===== src/rtl/resource_arbiter.sv =====
// resource_arbiter: round-robin arbiter that lets n_req requesters share one
// downstream command/response port, with one transaction in flight at a time.
// Each transaction is issued with a valid/ready handshake and then waits for
// its completion. If no completion arrives within 'timeout' cycles, the
// transaction is forced to complete.
module resource_arbiter #(
   parameter int data_width   = 16,
   parameter int handle_width = 8,
   parameter int n_req        = 4,
   parameter int timeout      = 255
) (
   input  logic                          clk,
   input  logic                          reset,
   input  logic                          enable,
   input  logic [n_req-1:0]              req_read,
   input  logic [n_req-1:0]              req_write,
   input  logic [n_req*handle_width-1:0] req_handle,
   input  logic [n_req*data_width-1:0]   req_arg_a,
   input  logic [n_req*data_width-1:0]   req_arg_b,
   output logic [data_width-1:0]         rsp_data,
   output logic [n_req-1:0]              rsp_read_ready,
   output logic [n_req-1:0]              rsp_write_ack,
   output logic                          res_valid,
   input  logic                          res_ready,
   output logic                          res_write,
   output logic [handle_width-1:0]       res_handle,
   output logic [data_width-1:0]         res_arg_a,
   output logic [data_width-1:0]         res_arg_b,
   input  logic                          res_rdata_valid,
   input  logic [data_width-1:0]         res_rdata,
   input  logic                          res_wack,
   output logic                          busy,
   output logic [2:0]                    grant_id,
   output logic                          timeout_err
);

   typedef enum logic [1:0] {IDLE, ISSUE, WAIT, RESP} state_t;

   state_t                  state_q, state_d;
   logic [2:0]              gnt_q, gnt_d;
   logic [2:0]              last_q, last_d;
   logic                    wr_q, wr_d;
   logic [handle_width-1:0] hdl_q, hdl_d;
   logic [data_width-1:0]   arga_q, arga_d;
   logic [data_width-1:0]   argb_q, argb_d;
   logic [data_width-1:0]   rdata_q, rdata_d;
   logic [7:0]              cnt_q, cnt_d;
   logic                    terr_q, terr_d;

   // Arbitration signals. Padding to 8 bits lets a 3-bit index reach any requester.
   logic [7:0]              pend8, wr8;
   logic [3:0]              idx;
   logic                    found;
   logic [2:0]              win;
   logic [handle_width-1:0] sel_hdl;
   logic [data_width-1:0]   sel_a, sel_b;
   logic [n_req-1:0]        oh;
   logic                    done;

   // Round-robin search beginning just after the last grant, then a mux of the winner's fields.
   always_comb begin
      pend8 = '0;
      wr8   = '0;
      pend8[n_req-1:0] = req_read | req_write;
      wr8[n_req-1:0]   = req_write;
      found   = 1'b0;
      win     = '0;
      idx     = '0;
      sel_hdl = '0;
      sel_a   = '0;
      sel_b   = '0;
      for (int k = 1; k <= n_req; k++) begin
         idx = {1'b0, last_q} + 4'(k);
         if (idx >= 4'(n_req)) idx = idx - 4'(n_req);
         if (!found && pend8[idx[2:0]]) begin
            found = 1'b1;
            win   = idx[2:0];
         end
      end
      for (int i = 0; i < n_req; i++) begin
         if (win == 3'(i)) begin
            sel_hdl = req_handle[i*handle_width +: handle_width];
            sel_a   = req_arg_a[i*data_width +: data_width];
            sel_b   = req_arg_b[i*data_width +: data_width];
         end
      end
   end

   // Accept only the completion type that matches the transaction; ignore the other type.
   assign done = wr_q ? res_wack : res_rdata_valid;

   // Next-state logic. While enable is low, every register holds its value.
   always_comb begin
      state_d = state_q;
      gnt_d   = gnt_q;
      last_d  = last_q;
      wr_d    = wr_q;
      hdl_d   = hdl_q;
      arga_d  = arga_q;
      argb_d  = argb_q;
      rdata_d = rdata_q;
      cnt_d   = cnt_q;
      terr_d  = terr_q;
      if (enable) begin
         case (state_q)
            IDLE: if (found) begin
               gnt_d   = win;
               last_d  = win;
               wr_d    = wr8[win];
               hdl_d   = sel_hdl;
               arga_d  = sel_a;
               argb_d  = sel_b;
               state_d = ISSUE;
            end
            ISSUE: if (res_ready) begin
               cnt_d   = '0;
               state_d = WAIT;
            end
            WAIT: begin
               cnt_d = cnt_q + 8'd1;
               if (done) begin
                  // A completion in the same cycle as the limit takes priority over the timeout.
                  if (!wr_q) rdata_d = res_rdata;
                  state_d = RESP;
               end else if (cnt_q == 8'(timeout - 1)) begin
                  terr_d = 1'b1;
                  if (!wr_q) rdata_d = '0;
                  state_d = RESP;
               end
            end
            RESP: state_d = IDLE;
            default: state_d = IDLE;
         endcase
      end
   end

   // State registers. Synchronous reset makes the last grant point at the top requester.
   always_ff @(posedge clk) begin
      if (reset) begin
         state_q <= IDLE;
         gnt_q   <= '0;
         last_q  <= 3'(n_req - 1);
         wr_q    <= 1'b0;
         hdl_q   <= '0;
         arga_q  <= '0;
         argb_q  <= '0;
         rdata_q <= '0;
         cnt_q   <= '0;
         terr_q  <= 1'b0;
      end else begin
         state_q <= state_d;
         gnt_q   <= gnt_d;
         last_q  <= last_d;
         wr_q    <= wr_d;
         hdl_q   <= hdl_d;
         arga_q  <= arga_d;
         argb_q  <= argb_d;
         rdata_q <= rdata_d;
         cnt_q   <= cnt_d;
         terr_q  <= terr_d;
      end
   end

   // One-hot decode of the granted requester, used for the response pulse.
   always_comb begin
      oh = '0;
      for (int i = 0; i < n_req; i++) oh[i] = (gnt_q == 3'(i));
   end

   // Pulses are gated by enable, so a frozen RESP cycle produces no new pulse.
   assign rsp_read_ready = (state_q == RESP && enable && !wr_q) ? oh : '0;
   assign rsp_write_ack  = (state_q == RESP && enable &&  wr_q) ? oh : '0;
   assign res_valid      = (state_q == ISSUE);
   assign res_write      = wr_q;
   assign res_handle     = hdl_q;
   assign res_arg_a      = arga_q;
   assign res_arg_b      = argb_q;
   assign rsp_data       = rdata_q;
   assign busy           = (state_q != IDLE);
   assign grant_id       = gnt_q;
   assign timeout_err    = terr_q;

endmodule


===== config.mk =====
export PLATFORM = asap7
export DESIGN_NAME = resource_arbiter
export DESIGN_NICKNAME = d
export VERILOG_FILES = /design/src/rtl/resource_arbiter.sv
export SDC_FILE = /design/constraint.sdc
export NUM_CORES = 1
export LEC_CHECK = 0
export BUFFER_PORTS_ARGS = -buffer_cell BUFx2_ASAP7_75t_R
export CORE_MARGIN = 1
export CORE_UTILIZATION = 45
export CORNER = TC
export DETAILED_ROUTE_END_ITERATION = 8
export PLACE_DENSITY = 0.77
export SLEW_MARGIN = 20
export SYNTH_ARGS = -nofsm -noshare
export SYNTH_HDL_FRONTEND = slang
export SYNTH_SLANG_ARGS = --single-unit

===== constraint.sdc =====
# times in ps, capacitances in fF
create_clock -name clk -period 950 [get_ports clk]
set_input_delay 47.5 -clock clk [delete_from_list [all_inputs] [get_ports clk]]
set_output_delay 47.5 -clock clk [all_outputs]
set_load 2 [all_outputs]

-- Word-level counts from Yosys, hierarchy flattened
Index checks and enable logic that the tools add are counted.
- register bits after elaboration: 74
- latch bits: 0
- memory bits (writable): 0
- memory bits (read-only): 0
- input bits: 190
- output and inout port bits: 71
- word-level logic and storage cells: 114
- memories kept: 0
- add/sub/neg operators: 9
- multiply operators: 0
- div/mod/pow operators: 0
- magnitude comparators: 9
- equal/unequal tests: 15
- shifts and indexed selects: 0
- multiplexer cells: 48
- bitwise operators: 2
- reduce and logical (&&, ||, !) cells: 21
- operator list (cell ; count):
    $mux W16 ; 12
    $mux W8 ; 5
    $mux W3 ; 8
    $lt A3 B4 Y1 const B ; 5
    $ge A4 B3 Y1 const B ; 4
    $pmux W8 S2 ; 1
    $bmux W1 S3 ; 5
    $eq A3 B2 Y1 const B ; 4
    $sub A3 B3 Y3 const B ; 4
    $mux W1 ; 10
    $add A3 B2 Y4 const B ; 2
    $add A8 B1 Y8 const B ; 1
    $eq A8 B8 Y1 const B ; 1
    $mux W2 ; 4
    $mux W4 ; 2
    $pmux W2 S4 ; 1
    $reduce_and A4 Y1 ; 2
    $eq A3 B1 Y1 const B ; 2
    $logic_and A1 B1 Y1 ; 6
    $logic_not A3 Y1 ; 2
    $ne A2 B2 Y1 const B ; 3
    $reduce_and A3 Y1 ; 2
    $reduce_bool A2 Y1 ; 3
    $reduce_and A5 Y1 ; 1
    other kinds (10) ; 14

-- Logic depth before layout (Yosys ltp)
Gate-level depths: netlist of the first run.
- word-level depth: 20
- gate-level depth with buffers: 9
- depth with buffers taken out: 6

-- Worst setup path before layout of the first run
Ideal clock, no wire load.
- path type: flip-flop to flip-flop
- start point: reg last_q[1]
- end point: reg arga_q[2] (netlist: res_arg_a[2])
- data arrival time: 310.0 ps
- required time: 944.3 ps
- path slack: 634.3 ps
- stages on the path, launching flop included: 10
- path buffers: 3
- clock period less this slack: 315.7 ps
- path through: DFFHQNx1 -> BUFx2 -> INVx1 -> OA211x2 -> BUFx2 -> OR3x2 -> BUFx6f -> OR2x2 -> OA211x2 -> AO21x2
- word-level cells in the longest chain between the ends: 20
- elaborated cells between the ends (all ways): 47
- RTL lines (item ; RTL line ; text):
    start: declaration ; 41 ; logic [2:0] last_q, last_d;
    start signal: assignment ; 142 ; last_q <= 3'(n_req - 1);
    start signal: assignment ; 153 ; last_q <= last_d;
    $add A3 B1 Y4 ; 73 ; idx = {1'b0, last_q} + 4'(k);
    $ge A4 B3 Y1 / $sub A3 B3 Y3 (equally long branches) ; 74 ; if (idx >= 4'(n_req)) idx = idx - 4'(n_req);
    $mux W3 ; 74 ;
    $bmux W1 S3 ; 75 ; if (!found && pend8[idx[2:0]]) begin
    $mux W1 (implied by the code) ; 75 ;
    $mux W1 ; 75 ;
    $logic_not A1 Y1 ; 75 ;
    $logic_and A1 B1 Y1 ; 75 ;
    $mux W1 ; 75 ;
    $logic_not A1 Y1 ; 75 ;
    $logic_and A1 B1 Y1 ; 75 ;
    $mux W1 ; 75 ;
    $logic_not A1 Y1 ; 75 ;
    $logic_and A1 B1 Y1 ; 75 ;
    $mux W3 ; 75 ;
    $logic_not A3 Y1 ; 81 ; if (win == 3'(i)) begin
    $mux W16 (4 in a row) ; 81 ;
    end signal: assignment ; 156 ; arga_q <= arga_d;
    end: declaration ; 44 ; logic [data_width-1:0] arga_q, arga_d;
Several ways; a longest one is shown, not always the timed one. The select of a mux whose other input is x is not followed.
A chain may end at the register's enable or synchronous reset.

-- Worst setup path in the final report of the first run
- start point: reg last_q[1]
- end point: reg argb_q[12] (netlist: res_arg_b[12])
- word-level cells in the longest chain between the ends: 20
- elaborated cells between the ends (all ways): 47
- RTL lines (item ; RTL line ; text):
    $add A3 B1 Y4 ; 73 ;
    $ge A4 B3 Y1 / $sub A3 B3 Y3 (equally long branches) ; 74 ;
    $mux W3 ; 74 ;
    $bmux W1 S3 ; 75 ;
    $mux W1 (implied by the code) ; 75 ;
    $mux W1 ; 75 ;
    $logic_not A1 Y1 ; 75 ;
    $logic_and A1 B1 Y1 ; 75 ;
    $mux W1 ; 75 ;
    $logic_not A1 Y1 ; 75 ;
    $logic_and A1 B1 Y1 ; 75 ;
    $mux W1 ; 75 ;
    $logic_not A1 Y1 ; 75 ;
    $logic_and A1 B1 Y1 ; 75 ;
    $mux W3 ; 75 ;
    $logic_not A3 Y1 ; 81 ;
    $mux W16 (4 in a row) ; 81 ;
    end signal: assignment ; 157 ; argb_q <= argb_d;
    end: declaration ; 45 ; logic [data_width-1:0] argb_q, argb_d;
Several ways; a longest one is shown, not always the timed one. The select of a mux whose other input is x is not followed.

==> results by group, run 1 <==
Placement
  – HPWL after DPL: 1410 um
  – DP Area: 88.4 um2
  – Port bufs: 259
  – Final RePlAce weighted congestion: 0.566
  – # placed instances: 948

Clocking
  – Total CTS buffers: 9
  – CTS Root Buffer Type: BUFx4
  – Clock slew seen by the registers of the worst setup and hold paths: 29 ps
  – Worst skew pair latency: 66 ps
  – Clock buffer depth: 2
  – CTS tree: done
  – CTS sink cnt: 72
  – H-tree depth: 3
  – Postcts setup bufs: 0

Synthesis
  – Synth async-reset ratio: 0
  – Top cell type's share of synthesized area: 0.297
  – Syn Nets: 839
  – Cell variety after synth: 26
  – Count leader, synth: INVx1
  – Yosys Warn Count: 1
  – Yosys reg bits: 72
  – Largest cells by area after synthesis: DFFHQNx1, INVx1, AO32x1, OA211x2, OAI21x1
  – Post-synth top flop: DFFHQNx1
  – Synth cell count leaders: INVx1, DFFHQNx1, AO32x1
  – Syn Area/Cell: 0.109 um2
  – Cells after Synth: 649
  – Synth area leader: DFFHQNx1
  – Post-synthesis sequential area ratio: 0.297
  – Post-Syn Area: 70.7 um2

Route
  – DRC viols: 0
  – Antenna-violating nets left: 0
  – M3 wire length: 810 um
  – WL M2: 645 um
  – Pre-Repair DR Iteration Count: 4
  – DRT iter0 DRCs: 141
  – M4 wire length: 283 um
  – Total number of vias: 6546
  – Vias per std cell: 6.77
  – Routed length per instance: 1.96 um
  – DRT Wirelength: 1890 um

Setup path
  – Worst Path Arrival: 579 ps
  – CP top delay family: compound AO/OA/AOI/OAI gates
  – Most frequent CP cell: OA211x2
  – Crit path depth: 6
  – Crit-path max cell delay: 123 ps
  – Crit path launch type: flip-flop
  – CP Max Fanout: 43
  – FF-to-FF path depth: 6
  – Worst Path Buf+Inv: 2
  – Worst Path Required: 1013 ps
  – CP Cell Sequence: INVx1 -> OA211x2 -> NOR3x2 -> BUFx3 -> OA211x2 -> AO21x2
  – WS Path Type: reg2reg
  – Slowest-stage cell, CP: NOR3x2
  – Critical Path Sink Type: flip-flop
  – CP startpoint: last_q[1]$_SDFFE_PP1P_
  – Critical R2R Launch: last_q[1]$_SDFFE_PP1P_

STA
  – Final setup violation count: 0
  – Worst relative slew slack: 0.351
  – Slew Limit Fails: 0
  – Hold_ws: 14.6 ps
  – Min cycle time layout: 517 ps
  – RSZ-0062 raised after global routing: false
  – Fmax: 1940 MHz
  – Period utilization: 0.544
  – Final hold violations: 0
  – Worst Max-Slew Pin Slew: 208 ps
  – Setup TNS: 0 ps
  – Worst Skew: 4.61 ps

Hold path
  – Worst hold start: reset
  – HP Class: in2reg
  – WHS Path Cells: 3

Layout
  – Fill count: 851
  – Final core utilization: 0.590
  – Layout Nets: 1060
  – Design Area, Final: 91.4 um2
  – Fraction of layout cells with a size suffix above 1: 0.517
  – P&R area growth vs syn: 29.3%
  – Ant diodes: 0
  – Final Non-Filler Cells: 967

Die
  – Core Region: 155 um2
  – Die X-Extent: 14.5 um
  – Io pins: 261
  – Placement Rows: 46
  – Die ar.: 211 um2
  – Initial core utilization: 0.456
  – Die height: 14.5 um

Global route
  – Largest net degree at the start of global routing: 44
  – Vias in the first global route: 6241
  – Gr usage total: 0.109
  – First-pass GRT wire length: 2960 um
  – GRT overflow: 0

Power and ir drop
  – Leakage power: 82.1 nW
  – Worst vdd ir: 0.857 mV
  – PwrDens: 3180 mW/mm2

Job
  – Max Cap Viol: 0

Outcome
  – Status: completed
-- metal layers --
metal	vias to the layer above	global-route usage
M1	2668	-
M2	3248	0.218
M3	476	0.193
M4	152	0.0715
M5	2	0.0548
M6	0	0
M7	-	0
-- worst reg2reg max path, stage by stage, from the launching register on --
cell	delay, ps
DFFHQNx1	78
INVx1	21
OA211x2	92
NOR3x2	126
BUFx3	93
OA211x2	79
AO21x2	25
-- registers in the layout (all words and copies together), names as in the netlist, 2 cells and up --
| name | cells |
|---|---|
| last_q | 2 |
| res_arg_a | 16 |
| grant_id | 2 |
| state_q | 2 |
| res_handle | 8 |
| rsp_data | 16 |
| cnt_q | 8 |
| res_arg_b | 16 |
-- worst paths after layout --
| path | to | slack (ps) |
|---|---|---|
| worst max-delay path | res_arg_b[12]$_SDFFE_PP0P_ | 433 |
| worst min-delay path | state_q[1]$_SDFFE_PP0P_ | 15 |
| worst max register to register | res_arg_b[12]$_SDFFE_PP0P_ | 433 |
| worst min register to register | timeout_err$_SDFFE_PP0P_ | 66 |
-- per-stage QoR --
stage | worst slack, ps | power (mW)
2_1_floorplan | 634 | 0.197
3_3_place_gp | 430 | 0.220
3_5_place_dp | 427 | 0.222
4_1_cts | 449 | 0.291
5_1_grt | 425 | 0.301
6_report | 433 | 0.291
-- power by group --
part | switching [mW] | total [mW] | internal, mW
logic | 0.0557 | 0.113 | 0.0570
registers | 0.00322 | 0.106 | 0.103
clock network | 0.0403 | 0.0723 | 0.0320
total | 0.0992 | 0.291 | 0.192
-- cell usage in the layout, fill, tap and decap left out, types with 12 or more instances in the layout --
master    netlist  final
AND2x2         27     27
AND3x1         15     15
AO21x1         12     12
AO21x2         38     38
AO32x1         57     57
BUFx2          53    260
DFFHQNx1       72     72
INVx1         152    152
OA211x2        46     46
OAI21x1        46     46
OR2x2          43     43
OR4x1          44     44
-- cells by family after synthesis --
family,after synthesis,share of synthesized area
compound gates,213,0.338
xor+xnor,3,0.00681
buf+inv,210,0.159
flops,72,0.297
other cells,1,0.000619
simple gates,150,0.199
-- timing repair --
item,CTS,global route
gates resized for setup,0,0
hold buffers,1,0
hold endpoints to repair,2,0
setup endpoints to repair,0,0
-- area by class of cell --
type | instances | area, um2 | area share
multi-input cells | 366 | 38.4 | 0.420
flip-flops and latches | 72 | 21.0 | 0.230
repair buffers | 268 | 19.9 | 0.218
inverters | 152 | 6.65 | 0.0728
well taps | 92 | 2.68 | 0.0294
clock buffers | 10 | 1.36 | 0.0148
clock inverters | 6 | 1.30 | 0.0142
tie cells | 1 | 0.0437 | 0.000479
(Power assumes the default switching activity.)
==> inputs of run 2 (changes only) <==
--- a/config.mk
+++ b/config.mk
@@ -5,6 +5,7 @@
 export SDC_FILE = /design/constraint.sdc
 export NUM_CORES = 1
 export LEC_CHECK = 0
+export ABC_AREA = 1
 export BUFFER_PORTS_ARGS = -buffer_cell BUFx2_ASAP7_75t_R
 export CORE_MARGIN = 1
 export CORE_UTILIZATION = 45
==> constraint.sdc (replaced) <==
# times in ps, capacitances in fF
create_clock -name clk -period 460 [get_ports clk]
set_input_delay 23 -clock clk [delete_from_list [all_inputs] [get_ports clk]]
set_output_delay 23 -clock clk [all_outputs]
set_load 2 [all_outputs]
==> results by group, run 2 <==
Outcome
  – Status: completed

Power and ir drop
  – Leakage power: 96.3 nW
  – Pwr Total: 1.10 mW
  – Worst vdd ir: 4.15 mV
  – PwrDens: 9490 mW/mm2

Job
  – Max Cap Viol: 0

Synthesis
  – Synth async-reset ratio: 0
  – Post-synth top flop: DFFHQNx1
  – Count leader, synth: INVx1
  – Syn Area/Cell: 0.115 um2
  – Post-synthesis sequential area ratio: 0.245
  – Largest cells by area after synthesis: DFFHQNx1, NAND3x1, AOI21x1, NAND2x1, AND3x1
  – Cell variety after synth: 29
  – Yosys reg bits: 72
  – Post-Syn Area: 85.9 um2
  – Top cell type's share of synthesized area: 0.245
  – Synth area leader: DFFHQNx1
  – Syn Nets: 938
  – Cells after Synth: 748
  – Synth cell count leaders: INVx1, NAND2x1, AOI21x1
  – Yosys Warn Count: 1

Route
  – DRC viols: 0
  – Pre-Repair DR Iteration Count: 4
  – Antenna-violating nets left: 0
  – Vias per std cell: 6.45
  – DRT Wirelength: 2450 um
  – Total number of vias: 7827
  – DRT iter0 DRCs: 142
  – Routed length per instance: 2.02 um

Setup path
  – Crit path launch type: flip-flop
  – Critical Path Sink Type: flip-flop
  – CP startpoint: last_q[0]$_SDFFE_PP1P_
  – CP Max Fanout: 42
  – WS Path Type: reg2reg
  – Worst Path Required: 513 ps
  – Worst Path Arrival: 490 ps
  – Critical R2R Launch: last_q[0]$_SDFFE_PP1P_

Layout
  – Most frequent cells in the layout: BUFx2, INVx1, NAND2x1, AOI21x1, NAND3x1
  – Commonest non-fill, non-tap cell in the layout: BUFx2
  – Layout Nets: 1298
  – Fraction of layout cells with a size suffix above 1: 0.421
  – Ant diodes: 0
  – P&R area growth vs syn: 34.6%

Placement
  – HPWL after DPL: 1830 um
  – Final RePlAce weighted congestion: 0.576
  – Port bufs: 259

Die
  – Placement Rows: 50
  – Core Region: 186 um2
  – Die height: 15.8 um
  – Io pins: 261
  – Initial core utilization: 0.462
  – Die X-Extent: 15.8 um
  – Die ar.: 250 um2

Clocking
  – CTS Root Buffer Type: BUFx4
  – CTS sink cnt: 72
  – Total CTS buffers: 9
  – H-tree depth: 3
  – CTS tree: done
  – Clock buffer depth: 2
  – Clock slew seen by the registers of the worst setup and hold paths: 25 ps
  – Worst skew pair latency: 64 ps
  – Postcts setup bufs: 0

STA
  – RSZ-0062 raised after global routing: false
  – Min cycle time layout: 438 ps
  – Period utilization: 0.952
  – Worst relative slew slack: 0.368
  – Setup TNS: 0 ps
  – Final hold violations: 0
  – Worst Max-Slew Pin Slew: 202 ps
  – Slew Limit Fails: 0
  – Fmax: 2280 MHz
  – Worst Skew: 4.34 ps
  – Final setup violation count: 0

Global route
  – GRT overflow: 0
  – Largest net degree at the start of global routing: 54
  – Vias in the first global route: 7598
  – First-pass GRT wire length: 3750 um
  – Gr usage total: 0.119

Hold path
  – Worst hold start: req_handle[16]
  – HP Class: in2reg
[run 2: cell types whose count changed in the layout (fill, tap and decap cells not counted), moves of 36 or more]
cell	change
OR2x2	-41
AO21x1	+36
AND3x1	+44
AO32x1	-57
OR4x1	-44
AO21x2	-37
NAND2x1	+88
OA211x2	-44
NOR2x1	+48
AOI21x1	+83
NAND3x1	+82
BUFx2	+127
[run 2: worst paths after layout]
check,to,slack [ps],cells after the start
worst max-delay path,res_arg_a[15]$_SDFFE_PP0P_,22,13
worst min-delay path,res_handle[0]$_SDFFE_PP0P_,3,4
worst max register to register,res_arg_a[15]$_SDFFE_PP0P_,22,13
worst min register to register,cnt_q[6]$_SDFFE_PP0P_,54,1
[run 2: cell families (layout without fill, tap and decap cells)]
logic type / after synthesis / in the layout / share of synthesized area
buffers and inverters: 171 / 536 / 0.122
AOI/OAI and AO/OA: 187 / 187 / 0.232
xor gates and xnor gates: 3 / 3 / 0.00577
DFF: 72 / 72 / 0.245
and+or+nand+nor: 314 / 314 / 0.395
other: 1 / 1 / 0.000509
[run 2: metrics by stage]
stage | hold slack [ps] | setup slack, ps | instance area, um2 | utilization | cells
final | 2.82 | 22.2 | 116 | 0.622 | 1213
after global routing | 0.700 | 6.09 | 116 | 0.622 | 1213
after global placement | 50.1 | 38.5 | 104 | 0.560 | 1071
after detailed placement | 51.0 | 30.8 | 104 | 0.560 | 1071
after floorplan | 32.0 | 86.7 | 85.9 | - | 748
after CTS | 0.401 | 12.5 | 115 | 0.621 | 1213
[run 2: report_power, final]
group          switching (mW)  leakage (nW)  internal [mW]
combinational           0.445          77.4          0.256
sequential             0.0179          16.1          0.225
clock                  0.0713          2.77         0.0815
total                   0.534          96.3          0.562
[run 2: layout make-up]
cell class / instances / area (um2)
Clock buffer: 14 / 1.91
Clock inverter: 2 / 0.190
Fill cell: 985 / 70.3
Inverter: 120 / 5.29
Multi-Input combinational cell: 504 / 54.3
Sequential cell: 72 / 21.0
Tap cell: 100 / 2.92
Tie cell: 1 / 0.0437
Timing Repair Buffer: 400 / 29.9
[run 2: critical path, stage by stage, from the launching register on]
cell and delay, ps:
DFFHQNx2 82, INVx2 29, OAI21x1 20, AOI21x1 25, INVx2 17, NAND2x2 18, AO21x1 27, INVx1 13
AOI21x1 38, BUFx12 54, NAND2x1 29, OA21x2 31, AOI21x1 12, BUFx2 19
[run 2: layer usage]
metal  wire, um  global-route usage  part of all wire  up-vias
M7            0                   0                 0        -
M6            0                   0                 0        0
M5          148              0.0438             0.060        0
M4          370              0.0619              0.15      144
M3         1080               0.226              0.44      589
M2          858               0.252              0.35     3958
M1            -                   -                 -     3136
[run 2: timing repair]
item | 4_1_cts | 5_1_grt
setup endpoints to repair | 0 | 14
hold endpoints to repair | 58 | 0
hold buffers | 126 | 0
gates resized for setup | 0 | 4
==> inputs of run 3 (changes only) <==
--- a/config.mk
+++ b/config.mk
@@ -11,7 +11,7 @@
 export CORE_UTILIZATION = 45
 export CORNER = TC
 export DETAILED_ROUTE_END_ITERATION = 8
-export PLACE_DENSITY = 0.77
+export PLACE_DENSITY_LB_ADDON = 0.12
 export SLEW_MARGIN = 20
 export SYNTH_ARGS = -nofsm -noshare
 export SYNTH_HDL_FRONTEND = slang
==> results by group, run 3 (synthesis results as in run 2) <==
Clocking
  – Clock slew seen by the registers of the worst setup and hold paths: 27 ps
  – H-tree depth: 3
  – Clock buffer depth: 2
  – Total CTS buffers: 9
  – Hold buffer count at cts: 131
  – CTS Root Buffer Type: BUFx4
  – Worst skew pair latency: 65 ps
  – CTS resizes: 0
  – CTS tree: done
  – Postcts setup bufs: 0
  – CTS sink cnt: 72

Die
  – Die X-Extent: 15.8 um
  – Die ar.: 250 um2
  – Io pins: 261
  – Placement Rows: 50
  – Initial core utilization: 0.462
  – Core Region: 186 um2
  – Die height: 15.8 um

Outcome
  – Status: completed

Setup path
  – Worst Path Required: 521 ps
  – Most frequent CP cell: AOI21x1
  – Crit path launch type: flip-flop
  – RR Endpoint: res_arg_b[8]$_SDFFE_PP0P_
  – WS Path Type: reg2reg
  – CP top delay family: simple AND/OR/NAND/NOR gates
  – CP Max Fanout: 39
  – Critical Path Sink Type: flip-flop
  – Slowest-stage cell, CP: DFFHQNx1
  – CP Cell Sequence: BUFx3 -> XNOR2x1 -> AOI21x1 -> NOR2x1 -> NAND2x1 -> NOR3x1 -> OAI21x1 -> BUFx10 -> NOR2x2 -> AOI21x1 -> AOI21x1 -> BUFx2
  – FF-to-FF path depth: 12
  – Worst Path Buf+Inv: 3
  – R2r setup slk: 16 ps
  – Critical R2R Launch: last_q[0]$_SDFFE_PP1P_
  – Worst Path Arrival: 506 ps
  – Crit-path max cell delay: 64 ps

Hold path
  – Hold path endpoint: state_q[0]$_SDFFE_PP0P_
  – WHS Path Cells: 4
  – HP Class: in2reg
  – Worst hold start: res_ready

Route
  – DRT iter0 DRCs: 79
  – DRT Wirelength: 2300 um
  – Antenna-violating nets left: 0
  – DRC viols: 0
  – Pre-Repair DR Iteration Count: 4
  – Total number of vias: 7572
  – WL M2: 778 um
  – M4 wire length: 301 um
  – Routed length per instance: 1.88 um
  – M3 wire length: 1030 um
  – Vias per std cell: 6.21

STA
  – Final setup violation count: 0
  – Worst relative slew slack: 0.442
  – Period utilization: 0.966
  – Fmax: 2250 MHz
  – Setup TNS: 0 ps
  – Worst Max-Slew Pin Slew: 179 ps
  – Final hold violations: 0
  – Worst Skew: 4.65 ps
  – RSZ-0062 raised after global routing: false
  – Min cycle time layout: 444 ps
  – Slew Limit Fails: 0

Global route
  – Vias in the first global route: 7458
  – Gr usage total: 0.112
  – Largest net degree at the start of global routing: 46
  – GRT overflow: 0
  – First-pass GRT wire length: 3580 um

Power and ir drop
  – PwrDens: 9550 mW/mm2
  – Leakage power: 97.2 nW
  – Worst vdd ir: 3.43 mV

Job
  – Max Cap Viol: 0

Layout
  – Ant diodes: 0
  – P&R area growth vs syn: 35.4%
  – Commonest non-fill, non-tap cell in the layout: BUFx2
  – Design Area, Final: 116 um2
  – Fraction of layout cells with a size suffix above 1: 0.424
  – Most frequent cells in the layout: BUFx2, INVx1, NAND2x1, AOI21x1, NAND3x1
  – Layout Nets: 1305

Placement
  – DP Area: 104 um2
  – Final RePlAce weighted congestion: 0.583
  – Port bufs: 259
  – HPWL after DPL: 1770 um
run 3: cell type report:
type	instances	area (um2)
Tap cell	100	2.92
Fill cell	1096	69.6
Clock buffer	13	2.11
Timing Repair Buffer	407	30.3
Sequential cell	72	21.0
Multi-Input combinational cell	504	54.3
Clock inverter	3	0.292
Tie cell	1	0.0437
Inverter	120	5.29
run 3: power by group:
group | leakage, nW | switching (mW) | internal [mW]
registers | 16.1 | 0.0162 | 0.225
logic | 77.8 | 0.443 | 0.257
clock network | 3.31 | 0.0751 | 0.0951
total | 97.2 | 0.534 | 0.577
run 3: worst max path at each step:
stage	from	endpoint	slack [ps]	depth (start not counted)
after CTS	last_q[0]$_SDFFE_PP1P_	res_handle[5]$_SDFFE_PP0P_	27	13
after floorplan	last_q[0]$_SDFFE_PP1P_	res_handle[3]$_SDFFE_PP0P_	87	14
final	last_q[0]$_SDFFE_PP1P_	res_arg_b[8]$_SDFFE_PP0P_	16	12
after global placement	last_q[0]$_SDFFE_PP1P_	res_arg_a[3]$_SDFFE_PP0P_	56	11
after global routing	last_q[0]$_SDFFE_PP1P_	res_arg_b[8]$_SDFFE_PP0P_	0.4	12
after detailed placement	last_q[0]$_SDFFE_PP1P_	res_arg_a[14]$_SDFFE_PP0P_	51	11
run 3: metrics by stage:
stage	worst slack, ps	power (mW)	utilization	cells	hold slack, ps
floorplan	86.7	0.845	-	748	32.0
global placement	55.8	0.915	0.561	1073	50.3
detailed placement	51.2	0.916	0.561	1073	50.6
CTS	27.3	1.12	0.626	1220	2.57
global route	0.369	1.16	0.626	1220	1.74
finish	15.7	1.11	0.626	1220	5.27
run 3: layer usage:
metal / share of wire / vias up / global-route usage
M7: 0 / - / 0
M6: 0 / 0 / 0
M5: 0.080 / 4 / 0.0537
M4: 0.13 / 165 / 0.0568
M3: 0.45 / 462 / 0.214
M2: 0.34 / 3791 / 0.228
M1: - / 3150 / -
run 3: worst min-delay path: stages:
cell     delay [ps]
BUFx2            17
OAI21x1          18
OR3x1            18
AOI21x1           9
